**config.mk**
```make
export PLATFORM = ihp-sg13g2
export DESIGN_NAME = bcd_to_bin_flat
export DESIGN_NICKNAME = d
export VERILOG_FILES = /design/src/rtl/calc_pkg.sv /design/src/rtl/bcd_to_bin_if.sv /design/src/rtl/bcd_nibble_adj.sv /design/src/rtl/bcd_to_bin.sv /design/src/flat_wrapper.sv
export SDC_FILE = /design/constraint.sdc
export NUM_CORES = 1
export LEC_CHECK = 0
export BUFFER_PORTS_ARGS = -buffer_cell sg13g2_buf_2
export CAP_MARGIN = 20
export CORE_AREA = 20 20 123 126
export CTS_BUF_LIST = sg13g2_buf_2
export DETAILED_ROUTE_END_ITERATION = 10
export DIE_AREA = 0 0 143 146
export PLACE_DENSITY = 0.71
export SETUP_SLACK_MARGIN = 0.15
export SYNTH_ARGS = -nofsm -noshare
export SYNTH_HDL_FRONTEND = slang
export SYNTH_SLANG_ARGS = --single-unit
```
**constraint.sdc**
```tcl
create_clock -name clk -period 1.5 [get_ports clk]
set_clock_uncertainty 0.05 [all_clocks]
set_input_delay 0.075 -clock clk [delete_from_list [all_inputs] [get_ports clk]]
set_output_delay 0.075 -clock clk [all_outputs]
set_load 0.02 [all_outputs]
```
**src/rtl/calc_pkg.sv**
```systemverilog
// calc_pkg: shared widths, function codes, display glyph nibbles and converter states
package calc_pkg;
  localparam int NUM_W = 14;
  localparam int DIG_W = 4;
  localparam int N_DIG = 4;
  localparam int ITER = 14;
  localparam int SH_W = N_DIG * DIG_W + NUM_W;
  localparam int CNT_W = $clog2(ITER);
  localparam logic [2:0] FN_NUM = 3'b000;
  localparam logic [2:0] FN_A = 3'b001;
  localparam logic [2:0] FN_B = 3'b010;
  localparam logic [2:0] FN_C = 3'b011;
  localparam logic [2:0] FN_D = 3'b100;
  localparam logic [2:0] FN_ERR = 3'b101;
  localparam logic [3:0] GLY_A = 4'hA;
  localparam logic [3:0] GLY_B = 4'hB;
  localparam logic [3:0] GLY_C = 4'hC;
  localparam logic [3:0] GLY_D = 4'hD;
  localparam logic [3:0] GLY_E = 4'hE;
  localparam logic [3:0] GLY_F = 4'hF;
  typedef enum logic [1:0] {IDLE, SHIFT, DONE} state_t;
  // operator and error-word glyphs map to their function code; anything else is a number
  function automatic logic [2:0] glyph_code(input logic [3:0] th, h, t, o);
    return (th != 4'd0) ? FN_NUM :
           (h == GLY_E && t == GLY_F && o == GLY_F) ? FN_ERR :
           (h != 4'd0 || t != 4'd0) ? FN_NUM :
           (o == GLY_A) ? FN_A :
           (o == GLY_B) ? FN_B :
           (o == GLY_C) ? FN_C :
           (o == GLY_D) ? FN_D : FN_NUM;
  endfunction
endpackage

```
**src/rtl/bcd_to_bin_if.sv**
```systemverilog
// bcd_to_bin_if: digit request and result bundle for the BCD-to-binary converter
interface bcd_to_bin_if;
  import calc_pkg::*;
  logic start;
  logic [DIG_W-1:0] thuns;
  logic [DIG_W-1:0] huns;
  logic [DIG_W-1:0] tens;
  logic [DIG_W-1:0] ones;
  logic [NUM_W-1:0] number;
  logic [2:0] func;
  logic busy;
  logic done;
  logic err;
  modport master (output start, thuns, huns, tens, ones, input number, func, busy, done, err);
  modport slave (input start, thuns, huns, tens, ones, output number, func, busy, done, err);
endinterface

```
**src/rtl/bcd_nibble_adj.sv**
```systemverilog
// bcd_nibble_adj: reverse double-dabble correction, subtract 3 from a nibble of 8 or more
module bcd_nibble_adj (
  input logic [3:0] a,
  output logic [3:0] y
);
  assign y = (a >= 4'd8) ? a - 4'd3 : a;
endmodule

```
**src/rtl/bcd_to_bin.sv**
```systemverilog
// bcd_to_bin: iterative 4-digit BCD to 14-bit binary converter with glyph decode (BCD2BIN_ERRCHK_EN enables invalid-digit check)
module bcd_to_bin
  import calc_pkg::*;
(
  input logic clk,
  input logic rst,
  bcd_to_bin_if.slave bus
);
  state_t state, state_n;
  logic [SH_W-1:0] shift, shift_n, sh, adj;
  logic [CNT_W-1:0] cnt, cnt_n;
  logic [NUM_W-1:0] number, number_n;
  logic [2:0] func, func_n, gly;
  logic err, err_n, bad;
  assign sh = shift >> 1;
  assign adj[NUM_W-1:0] = sh[NUM_W-1:0];
  for (genvar i = 0; i < N_DIG; i++) begin : g_adj
    bcd_nibble_adj u_adj (.a(sh[NUM_W+DIG_W*i +: DIG_W]), .y(adj[NUM_W+DIG_W*i +: DIG_W]));
  end
  assign gly = glyph_code(bus.thuns, bus.huns, bus.tens, bus.ones);
`ifdef BCD2BIN_ERRCHK_EN
  assign bad = (bus.thuns > 4'd9) || (bus.huns > 4'd9) || (bus.tens > 4'd9) || (bus.ones > 4'd9);
`else
  assign bad = 1'b0;
`endif
  // state, shift register and result registers
  always_ff @(posedge clk) begin
    if (rst) begin
      state <= IDLE;
      shift <= '0;
      cnt <= '0;
      number <= '0;
      func <= FN_NUM;
      err <= 1'b0;
    end else begin
      state <= state_n;
      shift <= shift_n;
      cnt <= cnt_n;
      number <= number_n;
      func <= func_n;
      err <= err_n;
    end
  end
  // accept/classify in IDLE or DONE, one shift per clock in SHIFT; results only move on entry to DONE
  always_comb begin
    state_n = state;
    shift_n = shift;
    cnt_n = cnt;
    number_n = number;
    func_n = func;
    err_n = err;
    if (state == SHIFT) begin
      shift_n = adj;
      cnt_n = cnt + 1'b1;
      if (cnt == CNT_W'(ITER - 1)) begin
        state_n = DONE;
        number_n = adj[NUM_W-1:0];
        func_n = FN_NUM;
        err_n = 1'b0;
      end
    end else if (bus.start) begin
      if (gly != FN_NUM || bad) begin
        state_n = DONE;
        number_n = '0;
        func_n = gly;
        err_n = bad && gly == FN_NUM;
      end else begin
        state_n = SHIFT;
        shift_n = {bus.thuns, bus.huns, bus.tens, bus.ones, {NUM_W{1'b0}}};
        cnt_n = '0;
      end
    end else if (state == DONE) begin
      state_n = IDLE;
    end
  end
  assign bus.number = number;
  assign bus.func = func;
  assign bus.err = err;
  assign bus.busy = state == SHIFT;
  assign bus.done = state == DONE;
endmodule
```
**src/flat_wrapper.sv**
```systemverilog
// flat-port wrapper written by rule: the top's interface ports become plain ports
module bcd_to_bin_flat import calc_pkg::*;
  (clk, rst, bus_start, bus_thuns, bus_huns, bus_tens, bus_ones, bus_number, bus_func, bus_busy, bus_done, bus_err);
  bcd_to_bin_if bus_i ();
  input logic clk;
  input logic rst;
  input wire logic [$bits(bus_i.start)-1:0] bus_start;
  input wire logic [$bits(bus_i.thuns)-1:0] bus_thuns;
  input wire logic [$bits(bus_i.huns)-1:0] bus_huns;
  input wire logic [$bits(bus_i.tens)-1:0] bus_tens;
  input wire logic [$bits(bus_i.ones)-1:0] bus_ones;
  output wire logic [$bits(bus_i.number)-1:0] bus_number;
  output wire logic [$bits(bus_i.func)-1:0] bus_func;
  output wire logic [$bits(bus_i.busy)-1:0] bus_busy;
  output wire logic [$bits(bus_i.done)-1:0] bus_done;
  output wire logic [$bits(bus_i.err)-1:0] bus_err;
  assign bus_i.start = bus_start;
  assign bus_i.thuns = bus_thuns;
  assign bus_i.huns = bus_huns;
  assign bus_i.tens = bus_tens;
  assign bus_i.ones = bus_ones;
  assign bus_number = bus_i.number;
  assign bus_func = bus_i.func;
  assign bus_busy = bus_i.busy;
  assign bus_done = bus_i.done;
  assign bus_err = bus_i.err;
  bcd_to_bin u_core (.clk(clk), .rst(rst), .bus(bus_i));
endmodule
```
## Word level (Yosys, flattened, before mapping)

Cells that the tools add are included.

| cells by class | value |
|---|---|
| multiplexer cells | 34 |
| add/sub/neg operators | 5 |
| reductions and logical operators | 13 |
| equality and inequality tests | 12 |
| order comparisons | 4 |

Operators with widths:

| kind | number |
|---|---|
| two-way mux 30 bit | 3 |
| two-way mux 14 bit | 4 |
| two-way mux 3 bit | 11 |
| equality test 4 bit, second input constant | 8 |
| two-way mux 4 bit | 7 |
| >= comparator 4 bit, second input constant | 3 |
| nonzero test 4 bit | 3 |
| subtractor 4 x 2 -> 4 bit, second input constant | 3 |
| two-way mux 2 bit | 5 |
| nonzero test 3 bit | 2 |
| adder 4 x 1 -> 4 bit, second input constant | 1 |
| >= comparator 3 x 4 -> 1 bit, second input constant | 1 |
| two-way mux 1 bit | 4 |
| AND reduction 2 bit | 2 |
| nonzero test 2 bit | 2 |
| subtractor 3 x 2 -> 4 bit, second input constant | 1 |
| AND reduction 3 bit | 1 |
| equality test 2 x 1 -> 1 bit, second input constant | 1 |
| equality test 2 bit, second input constant | 1 |
| logical AND 1 bit | 2 |
| inequality test 2 x 1 -> 1 bit, second input constant | 1 |
| inequality test 2 bit, second input constant | 1 |
| logical OR 1 bit | 1 |

| word-level totals | value |
|---|---|
| register bits after elaboration | 54 |
| output and inout port bits | 20 |
| word-level logic and storage cells | 74 |
| input port bits | 19 |

## Longest topological paths before layout

Gate-level depths: netlist of run 1.

| logic depth | value |
|---|---|
| depth in word-level cells | 12 |
| gate-level depth with buffers | 7 |
| mapped depth without buffers | 6 |

## Hierarchy

From an unflattened synthesis of run 1, not the netlist that was laid out.

| second synthesis, totals | value |
|---|---|
| cell total of the unflattened synthesis | 350 |
| area, all modules | 5303.4 µm² |

By module, submodules not included:

| module | times used | cells an instance | area an instance (µm²) | seq. area each (µm²) |
|---|---|---|---|---|
| bcd_to_bin | 1 | 318 | 4933.2 | 2547.4 |
| bcd_nibble_adj | 4 | 8 | 92.5 | 0.0 |

## Worst setup path before layout of run 1

Ideal clock, no wire load.

| timing path | value |
|---|---|
| path kind | flip-flop to flip-flop |
| start point | register u_core.state[1] |
| end point | register u_core.func[0] (netlist: u_core.bus.func[0]) |
| library setup time | 0.118 ns |
| stages on the path, launching flop included | 8 |
| slack | 0.362 ns |
| clock period less this slack | 1.138 ns |
| data arrival time | 0.970 ns |
| cell sequence | dfrbpq_1 -> nand2b_1 -> inv_2 -> and4_1 -> buf_1 -> nor2_1 -> a21o_1 -> mux2_1 |

| on the way | value |
|---|---|
| cells in the longest elaborated chain, start to end | 3 |
| elaborated cells between the ends (all ways) | 6 |
| those cells by class | eq/ne (2); mux (1); reduce/logical (3) |

Ends and longest elaborated chain:

| element | line | RTL |
|---|---|---|
| from (decl) | bcd_to_bin.sv:9 | `state_t state, state_n;` |
| from (signal assigned) | bcd_to_bin.sv:36 | `state <= state_n;` |
| equality test 2 x 1 -> 1 bit * | bcd_to_bin.sv:52 | `if (state == SHIFT) begin` |
| inequality test 2 x 1 -> 1 bit (no source line) or nonzero test 2 bit (tied branches) | n/a |  |
| AND reduction 3 bit (no source line) | n/a |  |
| to (signal assigned) | bcd_to_bin.sv:40 | `func <= func_n;` |
| to (decl) | bcd_to_bin.sv:13 | `logic [2:0] func, func_n, gly;` |

Mark *: on every way between the ends. The rest lies on a longest branch, timed or not.
A chain may end at the register's enable or synchronous reset.

## Worst setup path after layout of run 1

| timing path | value |
|---|---|
| start point | input bus_thuns[3] |
| end point | register u_core.shift[28] |

| on the way | value |
|---|---|
| cells in the longest elaborated chain, start to end | 5 |

Ends and longest elaborated chain:

| element | line | RTL |
|---|---|---|
| from (decl) | flat_wrapper.sv:8 | `input wire logic [$bits(bus_i.thuns)-1:0] bus_thuns;` |
| nonzero test 4 bit | calc_pkg.sv:24 | `return (th != 4'd0) ? FN_NUM :` |
| two-way mux 3 bit | calc_pkg.sv:24 |  |
| nonzero test 3 bit | bcd_to_bin.sv:62 | `if (gly != FN_NUM \|\| bad) begin` |
| inequality test 2 bit (no source line) | n/a |  |
| AND reduction 2 bit (no source line) | n/a |  |
| to (signal assigned) | bcd_to_bin.sv:37 | `shift <= shift_n;` |
| to (decl) | bcd_to_bin.sv:10 | `logic [SH_W-1:0] shift, shift_n, sh, adj;` |

No other way between the ends.

==> results.tsv, run 1 <==
stage	metric	value	unit
yosys	ranking of synthesized cells by area	dfrbpq_1 49%, a21oi_1 6.5%, nand2_1 5.5%, a21o_1 3.4%, o21ai_1 3.2%	
yosys	Commonest cells post-synth	52 x dfrbpq_1, 39 x nand2_1, 37 x a21oi_1	
global_route	GRT Total Usage	0.0646	
power	pwr/cell area	424	nW/µm²
timing	Fmax achieved	0.754	GHz
floorplan	Chip Width	143	µm
yosys	Yosys warnings	1	
status	outcome	finished, final reports clean	
hold_path	Hold Path Class	in2reg	
cells_and_area	area grow syn2layout	18.0	%
global_route	number of global-route vias before repair	2540	
yosys	Seq/Total Area, Yosys	0.492	
drt	post-route antenna net violation count	0	
drt	Detailed Route WL	9460	µm
timing	worst slew pin tran	0.336	ns
yosys	Cells after Synth	314	
cells_and_area	final instance area	6110	µm²
timing	final setup fails	0	
critical_path	crit path max fanout	6	
power	Clk pwr share	0.163	
power	Comb pwr share	0.091	
cells_and_area	layout cell share with drive strength beyond 1	0.146	
hold_path	hold endpoint	u_core.shift[20]	
job	max-cap viol count	0	
floorplan	die height	146	µm
floorplan	Core Footprint	10500	µm²
power	P_leak	292	nW
drt	DRC viols	0	
global_route	largest net degree at the start of global routing	9	
floorplan	FP Rows	27	
yosys	mux share of post-synthesis cell area	0.0249	
floorplan	Starting Density	0.494	
critical_path	Crit. Startpoint	bus_thuns[3]	
timing	clock period minus worst slack	1.33	ns
yosys	mapped cell area	5180	µm²
floorplan	die area	20900	µm²
timing	TNS Setup	0	ns
clock_tree	Root Driver	buf_2	
power	Flop pwr share	0.746	
drt	WL/cell	21.9	µm
placed_design	Post-DP HPWL	7440	µm
critical_path	r2r setup slk	0.24	ns
critical_path	WP data arrival	1.41	ns
yosys	top_reg_cell synth	dfrbpq_1	
yosys	Avg Cell Area, Syn	16.5	µm²
cells_and_area	# diodes	0	
power	VDD IR-drop max	0.00321	V
hold_path	Hold Crit Start	bus_tens[2]	
placed_design	I/O Buffers	37	
timing	Final Cycle Share	0.884	
timing	max-fanout violation count	0	
power	NetSw	0.000461	W
clock_tree	CTS buffer count	9	
power	Int Power	0.00213	W
timing	max-slew violations	0	
placed_design	Placed Area	5900	µm²
yosys	xor/xnor share of the synthesized area	0.0280	
clock_tree	clock sinks	52	
drt	drt pass-1 iters	6	
critical_path	Reg2Reg Depth	6	
yosys	compound-gate portion of the synthesized area	0.173	
critical_path	CP Launch Type	input pin	
timing	Slew HR	0.866	
critical_path	RR Startpoint	u_core.state[1]	
critical_path	crit path kind	in2reg	
global_route	initial antenna violation count	0	
yosys	most common cell in the netlist	dfrbpq_1	
global_route	grt ovf	0	
yosys	top cell type by total area after synthesis	dfrbpq_1	
floorplan	Tapcells	0	
hold_path	hold depth	3	
clock_tree	CTS Buffer Depth	2	
clock_tree	CTS H-Tree Depth	3	
clock_tree	post-CTS setup buffers	0	
critical_path	RR Endpoint	u_core.shift[15]	
yosys	Simple-Gate Fraction of Synth Area	0.227	
drt	initial DRC count	141	
power	Net Sw Frac	0.178	
yosys	post-synth cell types	37	
drt	Vias/cell	5.70	
floorplan	I/O pin total	39	
timing	RSZ-0062 raised after global routing	true	
global_route	first-pass GRT wire length	15400	µm
clock_tree	CTS tree	done	
critical_path	Required @ worst endpoint	1.58	ns
cells_and_area	nets@finish	448	
placed_design	Routability Congestion	0.489	
critical_path	Critical Path Sink Type	register	
yosys	Yosys reg bits	52	
yosys	top cell type's share of synthesized area	0.492	
drt	via count	2456	
clock_tree	clock transition at the registers of the reported paths	0.09	ns
timing	Hold Vio Cnt, Final	0	
yosys	largest family of logic cells by synthesized area	simple AND/OR/NAND/NOR gates	
clock_tree	latest clock arrival within the worst-skew pair	0.27	ns
## layer usage
layer   track usage  vias up  routed length, µm
Metal5            0        -                  0
Metal4            0        0                211
Metal3       0.0987       54               3990
Metal2        0.166     1089               5260
Metal1            -     1313                  -
## registers in the layout, summed over array words and instances (netlist names)
register and count:
u_core.bus.func 3, u_core.shift 29, u_core.state 2, u_core.bus.number 14, u_core.cnt 4
## worst max path at each step
| stage | to | slack, ns | cells after the start |
|---|---|---|---|
| after floorplan | u_core.bus.func[0] | 0.36 | 7 |
| after global placement | u_core.bus.number[2] | 0.18 | 7 |
| after detailed placement | u_core.bus.number[1] | 0.16 | 7 |
| after CTS | u_core.bus.number[11] | 0.17 | 7 |
| after global routing | u_core.bus.number[1] | 0.15 | 8 |
| final | u_core.shift[28] | 0.17 | 8 |
## area by class of cell
type / instances / area [µm²]
Inverter: 11 / 61.7
Sequential cell: 52 / 2550
Fill cell: 604 / 4370
Multi-Input combinational cell: 231 / 2350
Timing Repair Buffer: 71 / 664
Clock inverter: 4 / 21.8
Tie cell: 53 / 385
Clock buffer: 9 / 81.6
## critical path, stage by stage
cell           delay, ns
dlygate4sd3_1       0.36
buf_2               0.08
nor4_1              0.25
nand2_1             0.12
a21oi_2             0.14
buf_1               0.15
o21ai_1             0.07
a221oi_1            0.14
## power by group through the flow
stage	Combinational, W	Clock, W	Sequential (W)
floorplan	0.000163	0	0.00197
global placement	0.000217	0	0.00198
detailed placement	0.000220	0	0.00198
CTS	0.000229	0.000440	0.00193
global route	0.000261	0.000499	0.00193
finish	0.000236	0.000423	0.00194
## per-stage QoR
step,setup slack (ns),total power (W),hold slack [ns],utilization,instances
floorplan,0.362,0.00213,0.133,-,365
global placement,0.184,0.00219,0.219,0.563,412
detailed placement,0.164,0.00220,0.224,0.563,412
CTS,0.175,0.00260,0.00663,0.580,430
global route,0.147,0.00269,0.0107,0.583,431
finish,0.174,0.00259,0.0221,0.583,431
## cell families (layout without fill, tap and decap cells)
group,count (synthesis),in the layout
other cells,2,53
simple gates,129,129
flops,52,52
mux,7,7
xor+xnor,10,10
buf+inv,29,95
compound gates,85,85
## placed cells by master, fill, tap and decap left out, drive strengths merged
cell type | synthesis | layout
o21ai | 18 | 18
nor4 | 8 | 8
or4 | 6 | 6
nor3 | 10 | 10
nand3 | 5 | 5
nand4 | 2 | 2
a22oi | 3 | 3
buf | 18 | 74
a21o | 15 | 15
a21oi | 40 | 40
dlygate4sd3 | 0 | 6
inv | 11 | 15
tiehi | 1 | 52
or2 | 2 | 2
dfrbpq | 52 | 52
tielo | 1 | 1
nand2b | 9 | 9
mux2 | 7 | 7
nor2 | 17 | 17
and2 | 15 | 15
a221oi | 9 | 9
nor2b | 10 | 10
nand2 | 39 | 39
xnor2 | 4 | 4
xor2 | 6 | 6
and4 | 4 | 4
or3 | 2 | 2
## what timing repair did
| action | 4_1_cts | 5_1_grt |
|---|---|---|
| gates resized for setup | 0 | 2 |
| hold buffers | 5 | 1 |
| hold endpoints to repair | 7 | 1 |
| setup endpoints to repair | 0 | 31 |
(Power assumes the default switching activity.)
==> run 2, diff against run 1 <==
Clock period 1.5 ns to 1.4 ns, I/O delays scaled along.
==> run 2 against run 1 <==
  * Sequential power increased by 7%
  * Die area stayed put
  * Highest routed layer unchanged
  * Via count shrank 2.0%
  * Non-clock buffer count grew 1
  * Critical path type is now reg2reg
  * Critical endpoint is now u_core.shift[16]
  * Power up 6.6%
  * First-iteration DRC count down 21%
==> results.tsv, run 2 (synthesized netlist as in run 1, its figures left out) <==
stage	metric	value	unit	change
cells_and_area	Top Registers	u_core.shift: 29 flops, u_core.bus.number: 14 flops, u_core.cnt: 4 flops		unchanged
critical_path	crit path max fanout	8		was 6
cells_and_area	Sequential cell area	2550	µm²	unchanged
timing	worst slew pin tran	0.238	ns	was 0.336 ns
power	VDD IR-drop max	0.00575	V	was 0.00321 V
cells_and_area	most common cell after layout, fill and taps aside	buf_2		
critical_path	WP data arrival	1.26	ns	was 1.41 ns
job	max-cap viol count	0		unchanged
critical_path	crit path kind	reg2reg		was in2reg
hold_path	Hold Crit Start	bus_thuns[2]		was bus_tens[2]
cells_and_area	Filler Cell Count	584		was 604
cells_and_area	most frequent cells in the layout	54 x buf_2, 52 x dfrbpq_1, 52 x tiehi, 39 x nand2_1, 37 x a21oi_1		was 52 x dfrbpq_1, 52 x tiehi, 48 x buf_2, 39 x nand2_1, 37 x a21oi_1
floorplan	I/O pin total	39		unchanged
cells_and_area	Multi-input gate area	2350	µm²	about the same
critical_path	CP max stage delay	0.22	ns	was 0.36 ns
drt	Vias/cell	5.57		was 5.70
hold_path	hold endpoint	u_core.shift[28]		was u_core.shift[20]
critical_path	Worst path slowest cell	dfrbpq_1		was dlygate4sd3_1
clock_tree	clock transition at the registers of the reported paths	0.07	ns	was 0.09 ns
drt	top sig layer	Metal4		unchanged
cells_and_area	area grow syn2layout	17.9	%	was 18.0%
floorplan	Starting Density	0.494		unchanged
clock_tree	CTS tree	done		unchanged
power	pwr/cell area	453	nW/µm²	was 424 nW/µm²
power	Power Total	0.00277	W	was 0.00259 W
timing	clock period minus worst slack	1.18	ns	
critical_path	Reg2Reg Depth	7		was 6
drt	post-route antenna net violation count	0		unchanged
drt	initial DRC count	112		was 141
drt	Metal2 WL	4780	µm	was 5260 µm
hold_path	hold depth	3		unchanged
clock_tree	CTS H-Tree Depth	3		unchanged
placed_design	Routability Congestion	0.496		was 0.489
floorplan	die height	146	µm	unchanged
cells_and_area	layout cell share with drive strength beyond 1	0.157		was 0.146
global_route	initial antenna violation count	0		unchanged
drt	DR WL Metal4	227	µm	was 211 µm
timing	max-fanout violation count	0		unchanged
global_route	grt ovf	0		unchanged
critical_path	r2r setup slk	0.22	ns	was 0.24 ns
drt	drt pass-1 iters	4		was 6
floorplan	FP Rows	27		unchanged
drt	Metal3 wire length	3930	µm	was 3990 µm
critical_path	Critical Path Sink Type	register		unchanged
floorplan	Tapcells	0		unchanged
critical_path	CP Launch Type	register		was input pin
placed_design	I/O Buffers	37		unchanged
timing	Fmax achieved	0.845	GHz	
critical_path	Required @ worst endpoint	1.47	ns	was 1.58 ns
floorplan	die area	20900	µm²	unchanged
cells_and_area	register with the most flip-flops	u_core.shift		unchanged
critical_path	crit path buf inv count	2		was 3
drt	Detailed Route WL	8930	µm	was 9460 µm
clock_tree	Root Driver	buf_2		unchanged
clock_tree	CTS buffer count	9		unchanged
cells_and_area	nets@finish	449		was 448
critical_path	RR Startpoint	u_core.state[1]		unchanged
clock_tree	latest clock arrival within the worst-skew pair	0.26	ns	was 0.27 ns
timing	Slew HR	0.905		was 0.866
cells_and_area	max reg flops	29		unchanged
timing	TNS Setup	0	ns	unchanged
floorplan	Chip Width	143	µm	unchanged
timing	final setup fails	0		unchanged
power	P_leak	296	nW	was 292 nW
timing	Final Cycle Share	0.845		
drt	DRC viols	0		unchanged
clock_tree	CTS Buffer Depth	2		unchanged
global_route	largest net degree at the start of global routing	9		unchanged
placed_design	Post-DP HPWL	7250	µm	was 7440 µm
status	outcome	finished, final reports clean		unchanged
critical_path	Most Frequent Cell on Critical Path	buf_2		
global_route	GRT Total Usage	0.0600		was 0.0646
critical_path	crit-path leading delay family	compound AO/OA/AOI/OAI gates		was buffers and inverters
clock_tree	clock sinks	52		unchanged
drt	WL/cell	20.7	µm	was 21.9 µm
floorplan	Core Footprint	10500	µm²	unchanged
hold_path	Hold Path Class	in2reg		unchanged
global_route	number of global-route vias before repair	2532		was 2,540
cells_and_area	Finished Core Util	0.583		about the same
timing	max-slew violations	0		unchanged
critical_path	RR Endpoint	u_core.shift[16]		was u_core.shift[15]
timing	Hold Vio Cnt, Final	0		unchanged
timing	RSZ-0062 raised after global routing	true		unchanged
critical_path	Cell Chain, Critical Path	nand2b_1 -> buf_2 -> nand3_1 -> a21oi_2 -> buf_2 -> o21ai_1 -> a21oi_1		was dlygate4sd3_1 -> buf_2 -> nor4_1 -> nand2_1 -> a21oi_2 -> buf_1 -> o21ai_1 -> a221oi_1
global_route	first-pass GRT wire length	14500	µm	was 15,400 µm
drt	via count	2407		was 2,456
cells_and_area	# diodes	0		unchanged
## run 2: cell types whose count changed in the layout (fill, tap and decap cells not counted)
cell           change
dlygate4sd3_1      -3
buf_4              -1
buf_2              +6
buf_8              +1
nand2b_2           -1
buf_1              -2
nand2b_1           +1
## run 2: how the worst max path moves through the flow
stage | start | cells past startpoint | slack, ns | end
5_1_grt | u_core.state[1] | 7 | 0.14 | u_core.shift[16]
4_1_cts | u_core.state[1] | 7 | 0.21 | u_core.shift[16]
3_3_place_gp | bus_tens[3] | 7 | 0.1 | u_core.shift[28]
3_5_place_dp | bus_tens[3] | 7 | 0.09 | u_core.shift[28]
2_1_floorplan | u_core.state[1] | 7 | 0.26 | u_core.bus.func[0]
6_report | u_core.state[1] | 7 | 0.22 | u_core.shift[16]
## run 2: layer usage
metal,global-route usage,vias up
Metal4,0,0
Metal1,-,1320
Metal3,0.101,46
Metal5,0,-
Metal2,0.142,1041
## run 2: timing repair
action,CTS,global route
pin swaps,0,2
gates resized for setup,2,5
hold buffers,3,0
cloned,0,0
endpoints found under the hold margin,3,0
setup buffers,1,2
setup endpoints to repair,4,21
## run 2: through the flow
| step | setup slack [ns] | hold slack [ns] | instance area, µm² | instances |
|---|---|---|---|---|
| 2_1_floorplan | 0.262 | 0.128 | 5550 | 365 |
| 3_3_place_gp | 0.0952 | 0.231 | 5900 | 413 |
| 3_5_place_dp | 0.0889 | 0.234 | 5900 | 413 |
| 4_1_cts | 0.206 | 0.00651 | 6070 | 430 |
| 5_1_grt | 0.144 | 0.0114 | 6110 | 432 |
| 6_report | 0.217 | 0.0269 | 6110 | 432 |
## run 2: worst register-to-register path, delay by kind of cell (launching register included)
family / cells / stage delay (ns)
AO/OA/AOI/OAI: 3 / 0.30
flip-flops: 1 / 0.22
AND/OR/NAND/NOR: 2 / 0.21
buffers and inverters: 2 / 0.27
## run 2: layout make-up
class / count / share of cell area
Sequential cell: 52 / 0.417
Multi-Input combinational cell: 231 / 0.384
Timing Repair Buffer: 72 / 0.109
Tie cell: 53 / 0.0630
Clock buffer: 9 / 0.0134
Inverter: 11 / 0.0101
Clock inverter: 4 / 0.00357
## run 2: power by group
| part | switching (W) | internal (W) | total, W |
|---|---|---|---|
| logic | 0.000142 | 0.000109 | 0.000251 |
| registers | 0.0000338 | 0.00204 | 0.00208 |
| clock network | 0.000301 | 0.000137 | 0.000438 |
==> run 3, diff against run 2 <==
Settings changed: PLACE_DENSITY 0.71 to 0.74.
Clock period 1.4 ns to 1 ns, I/O delays scaled along.
==> run 3 against run 2 <==
  * The run now ends with setup timing unresolved
  * Critical path type unchanged
  * Sequential power is 39% higher
  * Worst setup slack worse by 0.38 ns
  * Power rose by 47%
  * Combinational power up 110%
  * Cell area grew 20%
  * Worst hold slack gained 0.00082 ns
==> results.tsv, run 3 (synthesized netlist as in run 1, its figures left out) <==
stage	metric	value	unit	change
timing	Slew HR	0.897		was 0.905
cells_and_area	Multi-input gate area	2570	µm²	was 2350 µm²
job	max-cap viol count	0		unchanged
critical_path	Reg2Reg Depth	8		was 7
floorplan	die height	146	µm	unchanged
critical_path	RR Endpoint	u_core.shift[21]		was u_core.shift[16]
global_route	largest net degree at the start of global routing	9		unchanged
global_route	GRT Total Usage	0.0736		was 0.0600
drt	WL/cell	21.5	µm	was 20.7 µm
cells_and_area	nets@finish	517		was 449
cells_and_area	max reg flops	29		unchanged
floorplan	Tapcells	0		unchanged
clock_tree	clock sinks	52		unchanged
floorplan	Core Footprint	10500	µm²	unchanged
drt	via count	2752		was 2,407
timing	Fmax achieved	0.861	GHz	was 0.845 GHz
critical_path	RR Startpoint	u_core.state[1]		unchanged
critical_path	CP Launch Type	register		unchanged
drt	DRC viols	0		unchanged
critical_path	crit path max fanout	8		unchanged
clock_tree	CTS Buffer Depth	2		unchanged
hold_path	hold depth	4		was 3
hold_path	Hold Crit Start	bus_ones[3]		was bus_thuns[2]
placed_design	Post-DP HPWL	7850	µm	was 7250 µm
drt	drt pass-1 iters	4		unchanged
clock_tree	clock transition at the registers of the reported paths	0.08	ns	was 0.07 ns
cells_and_area	Sequential cell area	2550	µm²	unchanged
timing	TNS Setup	-5.13	ns	was 0 ns
global_route	number of global-route vias before repair	2851		was 2,532
cells_and_area	register with the most flip-flops	u_core.shift		unchanged
cells_and_area	Top Registers	u_core.shift: 29 flops, u_core.bus.number: 14 flops, u_core.cnt: 4 flops		unchanged
timing	max-slew violations	0		unchanged
timing	clock period minus worst slack	1.16	ns	was 1.18 ns
clock_tree	CTS H-Tree Depth	3		unchanged
power	VDD IR-drop max	0.00376	V	was 0.00575 V
timing	Hold Vio Cnt, Final	0		unchanged
status	failing checks	setup timing		
critical_path	crit path kind	reg2reg		unchanged
hold_path	hold endpoint	u_core.shift[17]		was u_core.shift[28]
timing	max-fanout violation count	0		unchanged
cells_and_area	most common cell after layout, fill and taps aside	buf_2		unchanged
critical_path	Required @ worst endpoint	1.08	ns	was 1.47 ns
placed_design	I/O Buffers	37		unchanged
floorplan	die area	20900	µm²	unchanged
cells_and_area	Filler Cell Count	511		was 584
hold_path	Hold Path Class	in2reg		unchanged
timing	final setup margin	-0.162	ns	was 0.217 ns
timing	worst slew pin tran	0.258	ns	was 0.238 ns
critical_path	Critical Path Sink Type	register		unchanged
power	pwr/cell area	554	nW/µm²	was 453 nW/µm²
placed_design	Placed Area	6440	µm²	was 5900 µm²
timing	final setup fails	50		was 0
cells_and_area	Finished Core Util	0.698		was 0.583
global_route	grt ovf	0		unchanged
floorplan	FP Rows	27		unchanged
cells_and_area	area grow syn2layout	41.2	%	was 17.9%
floorplan	Starting Density	0.494		unchanged
placed_design	pre-CTS setup slack	-0.216	ns	was 0.0889 ns
critical_path	r2r setup slk	-0.16	ns	was 0.22 ns
clock_tree	latest clock arrival within the worst-skew pair	0.26	ns	about the same
clock_tree	CTS buffer count	9		unchanged
drt	initial DRC count	186		was 112
global_route	initial antenna violation count	0		unchanged
power	Power Total	0.00405	W	was 0.00277 W
global_route	first-pass GRT wire length	17600	µm	was 14,500 µm
placed_design	Routability Congestion	0.515		was 0.496
drt	Detailed Route WL	10700	µm	was 8930 µm
cells_and_area	layout cell share with drive strength beyond 1	0.278		was 0.157
cells_and_area	# diodes	0		unchanged
power	P_leak	246	nW	was 296 nW
floorplan	I/O pin total	39		unchanged
drt	post-route antenna net violation count	0		unchanged
timing	RSZ-0062 raised after global routing	true		unchanged
drt	Vias/cell	5.50		was 5.57
timing	Final Cycle Share	1.16		was 0.845
floorplan	Chip Width	143	µm	unchanged
clock_tree	CTS tree	done		unchanged
status	outcome	finished, violations left		was finished, final reports clean
clock_tree	Root Driver	buf_2		unchanged
critical_path	WP data arrival	1.24	ns	was 1.26 ns
cells_and_area	final instance area	7320	µm²	was 6110 µm²
cells_and_area	most frequent cells in the layout	62 x buf_2, 61 x buf_1, 52 x dfrbpq_1, 52 x tiehi, 26 x a21oi_1		was 54 x buf_2, 52 x dfrbpq_1, 52 x tiehi, 39 x nand2_1, 37 x a21oi_1
-- run 3: cell count changes in the layout (fill, tap and decap cells not counted), moves of 8 or more --
cell	previous run	this run
buf_1	22	61
nand2_1	39	22
nand2_2	0	17
a21oi_1	37	26
a21oi_2	3	14
buf_8	2	11
buf_16	0	8
buf_2	54	62
-- run 3: worst max path at each step --
| stage | startpoint | end |
|---|---|---|
| 4_1_cts | u_core.state[1] | u_core.shift[23] |
| 3_5_place_dp | bus_ones[1] | u_core.shift[28] |
| 6_report | u_core.state[1] | u_core.shift[21] |
| 3_3_place_gp | bus_ones[1] | u_core.shift[28] |
| 5_1_grt | u_core.state[1] | u_core.shift[21] |
| 2_1_floorplan | u_core.state[1] | u_core.bus.func[0] |
-- run 3: layer usage --
layer | routed length (µm) | global-route usage | vias to the layer above
Metal1 | - | - | 1460
Metal2 | 5800 | 0.191 | 1200
Metal3 | 4400 | 0.110 | 92
Metal4 | 543 | 0.00131 | 0
Metal5 | 0 | 0 | -
-- run 3: through the flow --
step | hold WS [ns] | std cells
after detailed placement | 0.234 | 465
final | 0.0277 | 500
after CTS | 0.00201 | 496
after global placement | 0.231 | 465
after floorplan | 0.108 | 365
after global routing | 0.00208 | 500
-- run 3: area by class of cell --
type | count | area share
multi-input combinational | 231 | 0.351
sequential | 52 | 0.348
timing repair buffer | 140 | 0.226
tie | 53 | 0.0526
clock buffer | 9 | 0.0112
inverter | 11 | 0.00843
clock inverter | 4 | 0.00297
-- run 3: worst max-delay path, cell delays in order (launching register included) --
cell and delay, ns:
dfrbpq_1 0.19, nand2b_2 0.14, buf_1 0.09, buf_2 0.09
buf_8 0.09, nor3_2 0.08, a21oi_1 0.06, or4_1 0.21
o21ai_1 0.04
-- run 3: power by group --
group / internal, W / switching, W / total (W)
sequential: 0.00286 / 0.0000419 / 0.00290
clock: 0.000192 / 0.000440 / 0.000632
combinational: 0.000265 / 0.000257 / 0.000523
total: 0.00331 / 0.000740 / 0.00405
-- run 3: what timing repair did --
action | 4_1_cts | 5_1_grt
setup buffers | 15 | 3
hold buffers | 3 | 1
resized for setup | 70 | 5
hold endpoints to repair | 3 | 1
pin swaps | 36 | 1
endpoints found under the setup margin | 54 | 54
